### config.mk
export PLATFORM = ihp-sg13g2
export DESIGN_NAME = wb_btn_debounce
export DESIGN_NICKNAME = d
export VERILOG_FILES = /design/src/rtl/wb_btn_debounce.sv
export SDC_FILE = /design/constraint.sdc
export NUM_CORES = 1
export LEC_CHECK = 0
export BUFFER_PORTS_ARGS = -buffer_cell sg13g2_buf_2
export CAP_MARGIN = 30
export CORE_ASPECT_RATIO = 0.8
export CORE_UTILIZATION = 40
export DETAILED_ROUTE_END_ITERATION = 6
export PLACE_DENSITY = 0.66
export SETUP_SLACK_MARGIN = 0.02
export SLEW_MARGIN = 0
export SYNTH_ARGS = -nofsm -noshare
export SYNTH_HDL_FRONTEND = slang
export SYNTH_SLANG_ARGS = --single-unit
### constraint.sdc
create_clock -name wb_clk_i -period 2.1 [get_ports wb_clk_i]
set_clock_uncertainty 0.2 [all_clocks]
set_input_delay 0.105 -clock wb_clk_i [delete_from_list [all_inputs] [get_ports wb_clk_i]]
set_output_delay 0.105 -clock wb_clk_i [all_outputs]
set_load 0.01 [all_outputs]
### src/rtl/wb_btn_debounce.sv
// Wishbone B4 classic button debouncer: sync, tick-based debounce, W1C press flags, level IRQ.
// Optional release-edge flags at 0x14 when WB_BTN_RELEASE_EDGE_EN is defined.
module wb_btn_debounce #(
    parameter int          NUM_BTN    = 5,
    parameter logic [19:0] DB_DIV_RST = 20'd49999,
    parameter int          DB_STABLE  = 3
) (
    input  logic               wb_clk_i,
    input  logic               wb_rst_i,
    input  logic [31:0]        wb_adr_i,
    input  logic [31:0]        wb_dat_i,
    input  logic [3:0]         wb_sel_i,
    input  logic               wb_we_i,
    input  logic               wb_cyc_i,
    input  logic               wb_stb_i,
    input  logic [2:0]         wb_cti_i,
    input  logic [1:0]         wb_bte_i,
    output logic [31:0]        wb_dat_o,
    output logic               wb_ack_o,
    output logic               wb_err_o,
    output logic               wb_rty_o,
    input  logic [NUM_BTN-1:0] btn_i,
    output logic               irq_o
);

    localparam logic [3:0] STABLE_LAST = 4'(DB_STABLE - 1);

    logic [NUM_BTN-1:0]      r_sync1, r_sync2, r_state, r_edge, r_irq_en;
    logic [NUM_BTN-1:0][3:0] r_cnt;
    logic [19:0]             r_div, r_tick_cnt;

    logic                    w_req, w_wr, w_tick, w_pend;
    logic                    w_wr_edge, w_wr_ien, w_wr_div;
    logic [31:0]             w_mask, w_wbits, w_rdata;
    logic [19:0]             w_div_nxt;
    logic [NUM_BTN-1:0]      w_state_nxt, w_rise, w_edge_clr;
    logic [NUM_BTN-1:0][3:0] w_cnt_nxt;
    logic                    w_unused;

    assign wb_err_o   = 1'b0;
    assign wb_rty_o   = 1'b0;
    assign w_req      = wb_cyc_i & wb_stb_i & ~wb_ack_o;
    assign w_wr       = w_req & wb_we_i;
    assign w_mask     = {{8{wb_sel_i[3]}}, {8{wb_sel_i[2]}}, {8{wb_sel_i[1]}}, {8{wb_sel_i[0]}}};
    assign w_wbits    = wb_dat_i & w_mask;
    assign w_wr_edge  = w_wr && (wb_adr_i[5:2] == 4'h2);
    assign w_wr_ien   = w_wr && (wb_adr_i[5:2] == 4'h3);
    assign w_wr_div   = w_wr && (wb_adr_i[5:2] == 4'h4);
    assign w_div_nxt  = (r_div & ~w_mask[19:0]) | w_wbits[19:0];
    assign w_tick     = (r_tick_cnt == 20'd0);
    assign w_edge_clr = w_wr_edge ? w_wbits[NUM_BTN-1:0] : {NUM_BTN{1'b0}};
    assign w_rise     = w_state_nxt & ~r_state;
    assign w_unused   = ^{wb_cti_i, wb_bte_i, wb_adr_i[31:6], wb_adr_i[1:0], wb_dat_i, w_mask, w_wbits};

    // A bit flips only after DB_STABLE consecutive ticks that disagree with the debounced state.
    always_comb begin
        w_state_nxt = r_state;
        w_cnt_nxt   = r_cnt;
        for (int i = 0; i < NUM_BTN; i++) begin
            if (w_tick) begin
                if (r_sync2[i] != r_state[i]) begin
                    if (r_cnt[i] == STABLE_LAST) begin
                        w_state_nxt[i] = r_sync2[i];
                        w_cnt_nxt[i]   = 4'd0;
                    end else begin
                        w_cnt_nxt[i]   = r_cnt[i] + 4'd1;
                    end
                end else begin
                    w_cnt_nxt[i] = 4'd0;
                end
            end else begin
                w_cnt_nxt[i] = r_cnt[i];
            end
        end
    end

`ifdef WB_BTN_RELEASE_EDGE_EN
    logic [NUM_BTN-1:0] r_rel, w_fall, w_rel_clr;
    assign w_fall    = ~w_state_nxt & r_state;
    assign w_rel_clr = (w_wr && (wb_adr_i[5:2] == 4'h5)) ? w_wbits[NUM_BTN-1:0] : {NUM_BTN{1'b0}};
    assign w_pend    = |((r_edge | r_rel) & r_irq_en);

    // Release flags: set on debounced 1->0, W1C, set beats a same-cycle clear.
    always_ff @(posedge wb_clk_i or posedge wb_rst_i) begin
        if (wb_rst_i) begin
            r_rel <= {NUM_BTN{1'b0}};
        end else begin
            r_rel <= (r_rel & ~w_rel_clr) | w_fall;
        end
    end
`else
    assign w_pend = |(r_edge & r_irq_en);
`endif

    // Register read mux; unmapped offsets read zero.
    always_comb begin
        w_rdata = 32'd0;
        case (wb_adr_i[5:2])
            4'h0:    w_rdata = 32'(r_sync2);
            4'h1:    w_rdata = 32'(r_state);
            4'h2:    w_rdata = 32'(r_edge);
            4'h3:    w_rdata = 32'(r_irq_en);
            4'h4:    w_rdata = {12'd0, r_div};
`ifdef WB_BTN_RELEASE_EDGE_EN
            4'h5:    w_rdata = 32'(r_rel);
`endif
            default: w_rdata = 32'd0;
        endcase
    end

    // Input synchronizer and debounce state.
    always_ff @(posedge wb_clk_i or posedge wb_rst_i) begin
        if (wb_rst_i) begin
            r_sync1 <= {NUM_BTN{1'b0}};
            r_sync2 <= {NUM_BTN{1'b0}};
            r_state <= {NUM_BTN{1'b0}};
            r_cnt   <= {NUM_BTN{4'd0}};
        end else begin
            r_sync1 <= btn_i;
            r_sync2 <= r_sync1;
            r_state <= w_state_nxt;
            r_cnt   <= w_cnt_nxt;
        end
    end

    // Tick divider; a DIV write restarts the period with the new value.
    always_ff @(posedge wb_clk_i or posedge wb_rst_i) begin
        if (wb_rst_i) begin
            r_tick_cnt <= 20'd0;
        end else if (w_wr_div) begin
            r_tick_cnt <= w_div_nxt;
        end else if (w_tick) begin
            r_tick_cnt <= r_div;
        end else begin
            r_tick_cnt <= r_tick_cnt - 20'd1;
        end
    end

    // Bus handshake: one ack per request, read data captured alongside it.
    always_ff @(posedge wb_clk_i or posedge wb_rst_i) begin
        if (wb_rst_i) begin
            wb_ack_o <= 1'b0;
            wb_dat_o <= 32'd0;
        end else begin
            wb_ack_o <= w_req;
            if (w_req) begin
                wb_dat_o <= w_rdata;
            end
        end
    end

    // Control registers, press flags (set beats a same-cycle clear) and the interrupt.
    always_ff @(posedge wb_clk_i or posedge wb_rst_i) begin
        if (wb_rst_i) begin
            r_irq_en <= {NUM_BTN{1'b0}};
            r_div    <= DB_DIV_RST;
            r_edge   <= {NUM_BTN{1'b0}};
            irq_o    <= 1'b0;
        end else begin
            if (w_wr_ien) begin
                r_irq_en <= (r_irq_en & ~w_mask[NUM_BTN-1:0]) | w_wbits[NUM_BTN-1:0];
            end
            if (w_wr_div) begin
                r_div <= w_div_nxt;
            end
            r_edge <= (r_edge & ~w_edge_clr) | w_rise;
            irq_o  <= w_pend;
        end
    end

endmodule
==> impl_metrics.yaml, run 1 <==
outcome:
  outcome: "finished, violations left"
  failed_checks: "fanout limit"
power_and_ir_drop:
  irDropWorstVdd_mv: 7.78
  leakage_uw: 0.820
  power_density_nw_per_um2: 441
worst_setup_path:
  criticalPathCategory: "reg2reg"
  crit_path_start: "r_tick_cnt[4]$_DFF_PP0_"
  arrival_ps: 1830
  critPathMaxFanout: 8
  cp-end-kind: "flop"
  cp.required_ps: 2070
  startpoint_type: "flop"
  worstReg2RegStart: "r_tick_cnt[4]$_DFF_PP0_"
die:
  ios: 119
  die_area_um2: 36500
  die_w_um: 209
  initial_core_util: 0.412
  die_h_um: 175
  placementRows: 36
  core_um2: 23600
  taps: 0
cts:
  cts_tree: "built"
  cts_resized: 0
  post_cts.repair.setup_buffers: 0
  clock_path_buffers: 2
  cts_hold_buf: 37
  cts_max_level: 4
  ctsRootBufferMaster: "buf_8"
  cts_buffers: 17
  clkTransAtPathRegs_ps: 30
  insertion_delay_ps: 310
  cts_sinks: 107
grt:
  grt-ovfl-total: 0
  grt_max_degree: 17
  track_usage: 0.0676
  grt_pass1_wl_um: 29300
  first_global_vias: 4561
  antenna_found_initial: 0
drt:
  drc: 0
  drtAntennaViolNets: 0
  viasPerCell: 6.37
  num_vias: 4380
  first_pass_iters: 4
  finalWirelength_um: 18200
  drt_first_iter_violations: 241
  wl_per_cell_um: 26.5
placed_design:
  io_buffer_count: 58
  dpl.hpwl_um: 14000
  gp_congestion: 0.493
  dp_cells: 622
  placed_cell_area_um2: 10300
min_path:
  hold_path.class: "in2reg"
  hp-start: "wb_stb_i"
yosys:
  ys_ff_latch: 107
  synthTopCellsByArea: "dfrbpq_1 54%, o21ai_1 5.9%, mux2_1 5.2%"
  yosysUniqueCellTypes: 35
  synth_ff_type: "dfrbpq_1"
  synth_most_common_cell: "dfrbpq_1"
  yosysTopAreaCellShare: 0.539
  syn_area_per_cell_um2: 17.7
  synth_commonest_cells: "107 x dfrbpq_1, 63 x o21ai_1, 50 x nand2_1"
  yosysWarnings: 1
  yosysSeqAreaShare: 0.539
  synth_area_leader_cell: "dfrbpq_1"
  syn_area_um2: 9730
  syn_inst: 551
layout:
  diodes: 0
  nets: 768
  fillCellCount: 1322
  final_util: 0.499
  syn_to_final_growth_pct: 21.2
  layout.cells.non_filler: 688
  drive_gt1_frac: 0.141
  fin_area_um2: 11800
flow_run:
  maxCapViolations: 0
sta:
  tightest_slew_ps: 519
  period_minus_slack_ps: 1870
  period_share: 0.888
  max_freq_mhz: 536
  drv_fanout: 1
  rsz0062_at_grt: "no"
  final.setup.tns_ps: 0
  finalSetupViolations: 0
  slew_headroom: 0.793
  slew_violations: 0
  hold_viol: 0
  hold_ws_ps: 30.2
[flip-flops by register name (all words and copies together) (netlist names)]
signal	count
r_div	20
wb_ack_o	1
r_edge	5
r_tick_cnt	20
r_sync1	5
r_irq_en	5
wb_dat_o	20
irq_o	1
r_cnt	20
r_sync2	5
r_state	5
[critical path, cell delays in order (launching register included)]
cell      delay, ps
dfrbpq_1        220
nor4_1          240
nand3_1         210
or4_1           360
buf_2           170
buf_2           140
o21ai_1         130
o21ai_1          60
[cell usage in the layout, fill, tap and decap left out]
master         Yosys  layout
or4_2              1       1
or3_1              4       4
buf_1             40      45
nor4_1             6       6
nand2_1           50      50
or3_2              1       1
nand2b_1           5       5
nor3_2             5       5
o21ai_1           63      63
or4_1              5       5
a22oi_1           20      20
dlygate4sd3_1      0      44
or2_1              3       3
mux2_2             4       4
a21o_1            12      12
nand3b_1          12      12
nand3_1           36      36
nor3_1             9       9
mux2_1            28      28
inv_1             30      34
buf_16             0      16
buf_2              3      61
tielo              1      14
nor2_2             1       1
and2_1             3       3
nor2_1            31      31
inv_2              0       1
nor2b_1           12      12
xor2_1             8       8
nand2_2            2       2
and3_1             1       1
a221oi_1          18      18
nor4_2             2       2
xnor2_1            4       4
a21oi_1           17      17
dfrbpq_1         107     107
buf_8              4       3
[stage by stage]
step	power (µW)	worst slack, ps
6_report	5210	234
5_1_grt	5390	40.9
4_1_cts	5220	204
3_5_place_dp	3450	226
3_3_place_gp	3440	244
2_1_floorplan	3320	534
[where the power goes]
part           switching (µW)  internal, µW  total [µW]
clock network             580          1150        1730
logic                     188           218         407
registers                 107          2960        3070
total                     875          4330        5210
[worst paths after layout]
path / endpoint / slack (ps) / cells after the start
max: r_cnt[17]$_DFFE_PP0P_ / 230 / 7
min: wb_ack_o$_DFF_PP0_ / 30 / 4
max reg2reg: r_cnt[17]$_DFFE_PP0P_ / 230 / 7
min reg2reg: wb_dat_o[3]$_DFFE_PP0P_ / 80 / 2
max in group asynchronous: wb_dat_o[9]$_DFFE_PP0P_ / 740 / 6
min in group asynchronous: r_sync2[0]$_DFF_PP0_ / 240 / 3
[layout make-up]
| class | count | area, µm² | share of cell area |
|---|---|---|---|
| clock inverters | 5 | 27.2 | 0.00231 |
| inverters | 30 | 165 | 0.0140 |
| flip-flops and latches | 107 | 5240 | 0.444 |
| tie cells | 14 | 102 | 0.00861 |
| repair buffers | 152 | 1650 | 0.139 |
| multi-input cells | 363 | 3870 | 0.328 |
| clock buffers | 17 | 749 | 0.0635 |
[kinds of logic (layout without fill, tap and decap cells)]
group | after synthesis | in the layout | share of synthesized area
mux | 32 | 32 | 0.0604
compound gates | 130 | 130 | 0.139
other cells | 1 | 14 | 0.000746
buf+inv | 80 | 204 | 0.0636
flops | 107 | 107 | 0.539
simple gates | 189 | 189 | 0.180
xor+xnor | 12 | 12 | 0.0179
[layer usage]
layer / track usage / routed length [µm]
Metal2: 0.165 / 9570
Metal3: 0.111 / 8300
Metal5: 0 / 0
Metal4: 0.000243 / 327
(Power assumes the default switching activity.)
==> inputs of run 2 (changes only) <==
Settings changed: GPL_TIMING_DRIVEN from default to 0.
==> run 2 against run 1 <==
  * The flow still finishes with violations (fanout limit)
  * Combinational power is 4.9% higher
  * Critical path depth is 4 higher
  * Sequential power hardly changed
  * Sequential share of layout area is 0.91 points lower
  * Register-to-register slack worse by 50 ps
  * Count of clock-buffer cells in the layout stayed put
  * Largest cell class unchanged
  * Highest routed layer is now Metal5
==> impl_metrics.yaml, run 2 (synthesis gave the netlist of run 1 again) <==
drt:
  finalWirelength_um: 20700
  drt_first_iter_violations: 260
  viasPerCell: 6.37
  dr_wl_metal4_um: 883
  route.metal3.wl_um: 9180
  drc: 0
  num_vias: 4601
  metal2Wirelength_um: 10600
  drtAntennaViolNets: 0
  first_pass_iters: 4
  wl_per_cell_um: 28.6
layout:
  fillCellCount: 1287
  layout.cells.non_filler: 722
  syn_to_final_growth_pct: 23.7
  drive_gt1_frac: 0.145
  multiInputGateArea_um2: 3880
  seq_area_um2: 5240
  nets: 802
  layout_common_cells: "107 x dfrbpq_1, 82 x buf_1, 63 x o21ai_1"
  final_common_cell: "dfrbpq_1"
  diodes: 0
  final_util: 0.509
worst_setup_path:
  criticalPathCategory: "in2reg"
  critPathMaxFanout: 8
  arrival_ps: 1980
  critPathMaxStageDelay_ps: 390
  cp-end-kind: "flop"
  cp.required_ps: 2080
  r2r_setup_slack_ps: 180
  path_cells: "dlygate4sd3_1 -> buf_2 -> or2_1 -> buf_1 -> nor4_1 -> buf_2 -> buf_1 -> nand2_2 -> nor2_1 -> dlygate4sd3_1 -> a21o_1"
  startpoint_type: "primary input"
  slowest_stage: "dlygate4sd3_1"
power_and_ir_drop:
  power_density_nw_per_um2: 434
  irDropWorstVdd_mv: 19.0
  leakage_uw: 0.812
sta:
  final.setup.tns_ps: 0
  slew_headroom: 0.780
  drv_fanout: 1
  slew_violations: 0
  period_share: 0.950
  max_freq_mhz: 501
  tightest_slew_ps: 550
  hold_viol: 0
  finalSetupViolations: 0
  rsz0062_at_grt: "no"
  period_minus_slack_ps: 2000
placed_design:
  gp_congestion: 0.497
  dp_cells: 658
  dpl.hpwl_um: 15700
  io_buffer_count: 56
grt:
  grt_pass1_wl_um: 32300
  track_usage: 0.0761
  antenna_found_initial: 0
  grt_max_degree: 17
  first_global_vias: 4716
  grt-ovfl-total: 0
die:
  initial_core_util: 0.412
  core_um2: 23600
  ios: 119
  die_w_um: 209
  taps: 0
  die_h_um: 175
  die_area_um2: 36500
  placementRows: 36
cts:
  insertion_delay_ps: 300
  clkTransAtPathRegs_ps: 30
  ctsRootBufferMaster: "buf_8"
  cts_buffers: 17
  cts_max_level: 4
  clock_path_buffers: 2
  cts_sinks: 107
  cts_tree: "built"
min_path:
  hold_path.class: "in2reg"
flow_run:
  maxCapViolations: 0
outcome:
  outcome: "finished, violations left"
  failed_checks: "fanout limit"
run 2: cell count changes in the layout (fill, tap and decap cells not counted):
cell           delta
buf_4             +5
dlygate4sd3_1     -9
nor4_1            -1
nor4_2            +1
buf_8             +2
nand2_1           -1
nand2_2           +1
buf_1            +37
buf_2             -1
run 2: layer usage:
layer / vias to the layer above / part of all wire / track usage
Metal1: 2345 / - / -
Metal2: 2112 / 0.51 / 0.192
Metal3: 142 / 0.44 / 0.119
Metal4: 2 / 0.043 / 0.00182
Metal5: - / 0.00024 / 0
run 2: area by class of cell:
class                           instances  share of cell area
Buffer                                 50              0.0378
Inverter                               30              0.0137
Timing Repair Buffer                  136               0.118
Clock buffer                           17              0.0622
Clock inverter                          5             0.00226
Multi-Input combinational cell        363               0.322
Sequential cell                       107               0.435
Tie cell                               14             0.00844
run 2: worst max-delay path, delay by kind of cell:
| family | cells | cell delay (ps) |
|---|---|---|
| buffers and inverters | 6 | 1280 |
| and+or+nand+nor | 4 | 510 |
| AOI/OAI and AO/OA | 1 | 70 |
run 2: final timing paths:
path,end,cells after the start,start
worst max-delay path,r_div[6]$_DFFE_PP1P_,11,wb_adr_i[5]
worst min-delay path,r_irq_en[1]$_DFFE_PP0P_,4,wb_we_i
worst max register to register,r_cnt[10]$_DFFE_PP0P_,12,r_tick_cnt[0]$_DFF_PP0_
worst min register to register,wb_dat_o[15]$_DFFE_PP0P_,2,wb_dat_o[15]$_DFFE_PP0P_
max in group asynchronous,wb_dat_o[19]$_DFFE_PP0P_,6,wb_rst_i
min in group asynchronous,r_cnt[9]$_DFFE_PP0P_,4,wb_rst_i
run 2: repair_timing:
action,in CTS,in global routing
setup buffers,0,7
gates resized for setup,2,4
pin swaps,1,4
hold buffers,35,0
endpoints found under the setup margin,8,23
cloned,0,0
endpoints found under the hold margin,65,0
run 2: stage by stage:
step / area, µm² / hold WS, ps / setup slack (ps) / total power (µW)
floorplan: 9830 / -62.8 / 534 / 3320
global placement: 10300 / -16.1 / 217 / 3440
detailed placement: 10600 / -15.8 / -90.1 / 3470
CTS: 12000 / 20.8 / 24.7 / 5250
global route: 12000 / 22.9 / 22.9 / 5390
finish: 12000 / 47.6 / 105 / 5230
run 2: where the power goes:
part           switching, µW  internal (µW)
Sequential               106           2960
Combinational            204            223
Clock                    581           1150
Total                    891           4330
==> inputs of run 3 (changes only) <==
Clock period 2.1 ns to 1.8 ns, I/O delays scaled along.
==> run 3 against run 2 <==
  * The run still ends with fanout limit unresolved
  * Wire length increased by 2.5%
  * Sequential power grew 17%
  * Register-to-register slack worse by 140 ps
  * Total power grew 17%
  * First-iteration DRC count is 8.8% higher
  * Via count rose by 1.3%
  * Critical path type is now reg2reg
  * Largest cell class unchanged
  * Largest power group unchanged
==> impl_metrics.yaml, run 3 (synthesis gave the netlist of run 1 again) <==
outcome:
  outcome: "finished, violations left"
  failed_checks: "fanout limit"
layout:
  diodes: 0
  nets: 818
  fillCellCount: 1254
  seq_area_um2: 5240
  syn_to_final_growth_pct: 28.3
  multiInputGateArea_um2: 3910
  drive_gt1_frac: 0.169
  final_common_cell: "dfrbpq_1"
  fin_area_um2: 12500
  layout_common_cells: "106 x dfrbpq_1, 86 x buf_1, 65 x buf_2"
die:
  initial_core_util: 0.412
  taps: 0
  placementRows: 36
  die_h_um: 175
  die_area_um2: 36500
  core_um2: 23600
  ios: 119
  die_w_um: 209
placed_design:
  placed_cell_area_um2: 10600
  gp_congestion: 0.497
  place_worst_setup_slack_ps: -390
  dpl.hpwl_um: 15700
  io_buffer_count: 56
grt:
  grt-ovfl-total: 0
  grt_max_degree: 17
  grt_pass1_wl_um: 32400
  track_usage: 0.0763
  antenna_found_initial: 0
  first_global_vias: 4762
drt:
  finalWirelength_um: 21200
  drt_first_iter_violations: 283
  first_pass_iters: 4
  drtAntennaViolNets: 0
  drc: 0
  num_vias: 4660
  viasPerCell: 6.31
  wl_per_cell_um: 28.7
sta:
  hold_ws_ps: 51.6
  max_freq_mhz: 568
  tightest_slew_ps: 575
  hold_viol: 0
  rsz0062_at_grt: "yes"
  finalWorstSetupSlack_ps: 39.3
  drv_fanout: 1
  period_minus_slack_ps: 1760
  slew_headroom: 0.771
  finalSetupViolations: 0
  slew_violations: 0
  final.setup.tns_ps: 0
  period_share: 0.978
power_and_ir_drop:
  leakage_uw: 0.797
  power_density_nw_per_um2: 491
  irDropWorstVdd_mv: 4.44
worst_setup_path:
  cp_common_cell: "buf_8"
  critPathMaxStageDelay_ps: 210
  cp-end-kind: "flop"
  cp.required_ps: 1760
  critPathMaxFanout: 7
  worstReg2RegStart: "r_tick_cnt[0]$_DFF_PP0_"
  criticalPathCategory: "reg2reg"
  path_cells: "buf_8 -> nor4_2 -> nand3_1 -> buf_4 -> or4_1 -> buf_8 -> buf_8 -> o21ai_1 -> buf_4 -> a221oi_1"
  arrival_ps: 1720
  startpoint_type: "flop"
  slowest_stage: "nor4_2"
  crit_path_start: "r_tick_cnt[0]$_DFF_PP0_"
cts:
  cts_sinks: 107
  clkTransAtPathRegs_ps: 30
  cts_buffers: 17
  insertion_delay_ps: 300
  cts_tree: "built"
  ctsRootBufferMaster: "buf_8"
  cts_max_level: 4
  clock_path_buffers: 2
min_path:
  hold_path.class: "in2reg"
  hp-start: "btn_i[1]"
flow_run:
  maxCapViolations: 0
==> run 3: cell types whose count changed in the layout (fill, tap and decap cells not counted) <==
cell,delta
buf_2,+5
nand2_1,-6
buf_16,+7
nor3_2,+1
buf_4,-2
buf_1,+4
buf_8,+2
nand2_2,+6
dfrbpq_2,+1
nor3_1,-1
dfrbpq_1,-1
==> run 3: timing repair <==
action / CTS / global route
hold endpoints to repair: 65 / 5
endpoints found under the setup margin: 38 / 46
setup buffers: 7 / 16
hold buffers: 34 / 1
gates resized for setup: 11 / 33
pin swaps: 5 / 21
==> run 3: through the flow <==
| stage | instances | util | power, µW |
|---|---|---|---|
| detailed placement | 658 | 0.449 | 4040 |
| floorplan | 564 | - | 3880 |
| global placement | 620 | 0.437 | 4010 |
| finish | 738 | 0.528 | 6130 |
| global route | 738 | 0.528 | 6310 |
| CTS | 721 | 0.510 | 6130 |
==> run 3: layout make-up <==
type,instances,area share
flip-flops and latches,107,0.420
tie cells,14,0.00814
repair buffers,152,0.140
multi-input cells,363,0.313
clock inverters,5,0.00218
inverters,30,0.0132
clock buffers,17,0.0600
plain buffers,50,0.0432
==> run 3: where the power goes <==
part | internal (µW) | switching, µW
registers | 3460 | 124
clock network | 1340 | 684
logic | 272 | 247
total | 5070 | 1060
==> run 3: path summary, 6_finish.rpt <==
path,end,slack [ps],cells after the start
max reg2reg,r_tick_cnt[6]$_DFF_PP0_,40,10
max,r_tick_cnt[6]$_DFF_PP0_,40,10
min,r_sync1[1]$_DFF_PP0_,50,2
max in group asynchronous,wb_dat_o[19]$_DFFE_PP0P_,710,6
min in group asynchronous,r_cnt[9]$_DFFE_PP0P_,80,4
min reg2reg,wb_dat_o[15]$_DFFE_PP0P_,80,2
==> run 3: layer usage <==
metal   GRT usage  wire length [µm]
Metal5          0                75
Metal4    0.00182               506
Metal3      0.119              9280
Metal2      0.192             11300
==> run 3: worst max-delay path, delay by kind of cell (launching register included) <==
| family | cells | cell delay [ps] |
|---|---|---|
| buf+inv | 5 | 520 |
| compound gates | 2 | 180 |
| flops | 1 | 180 |
| simple gates | 3 | 530 |
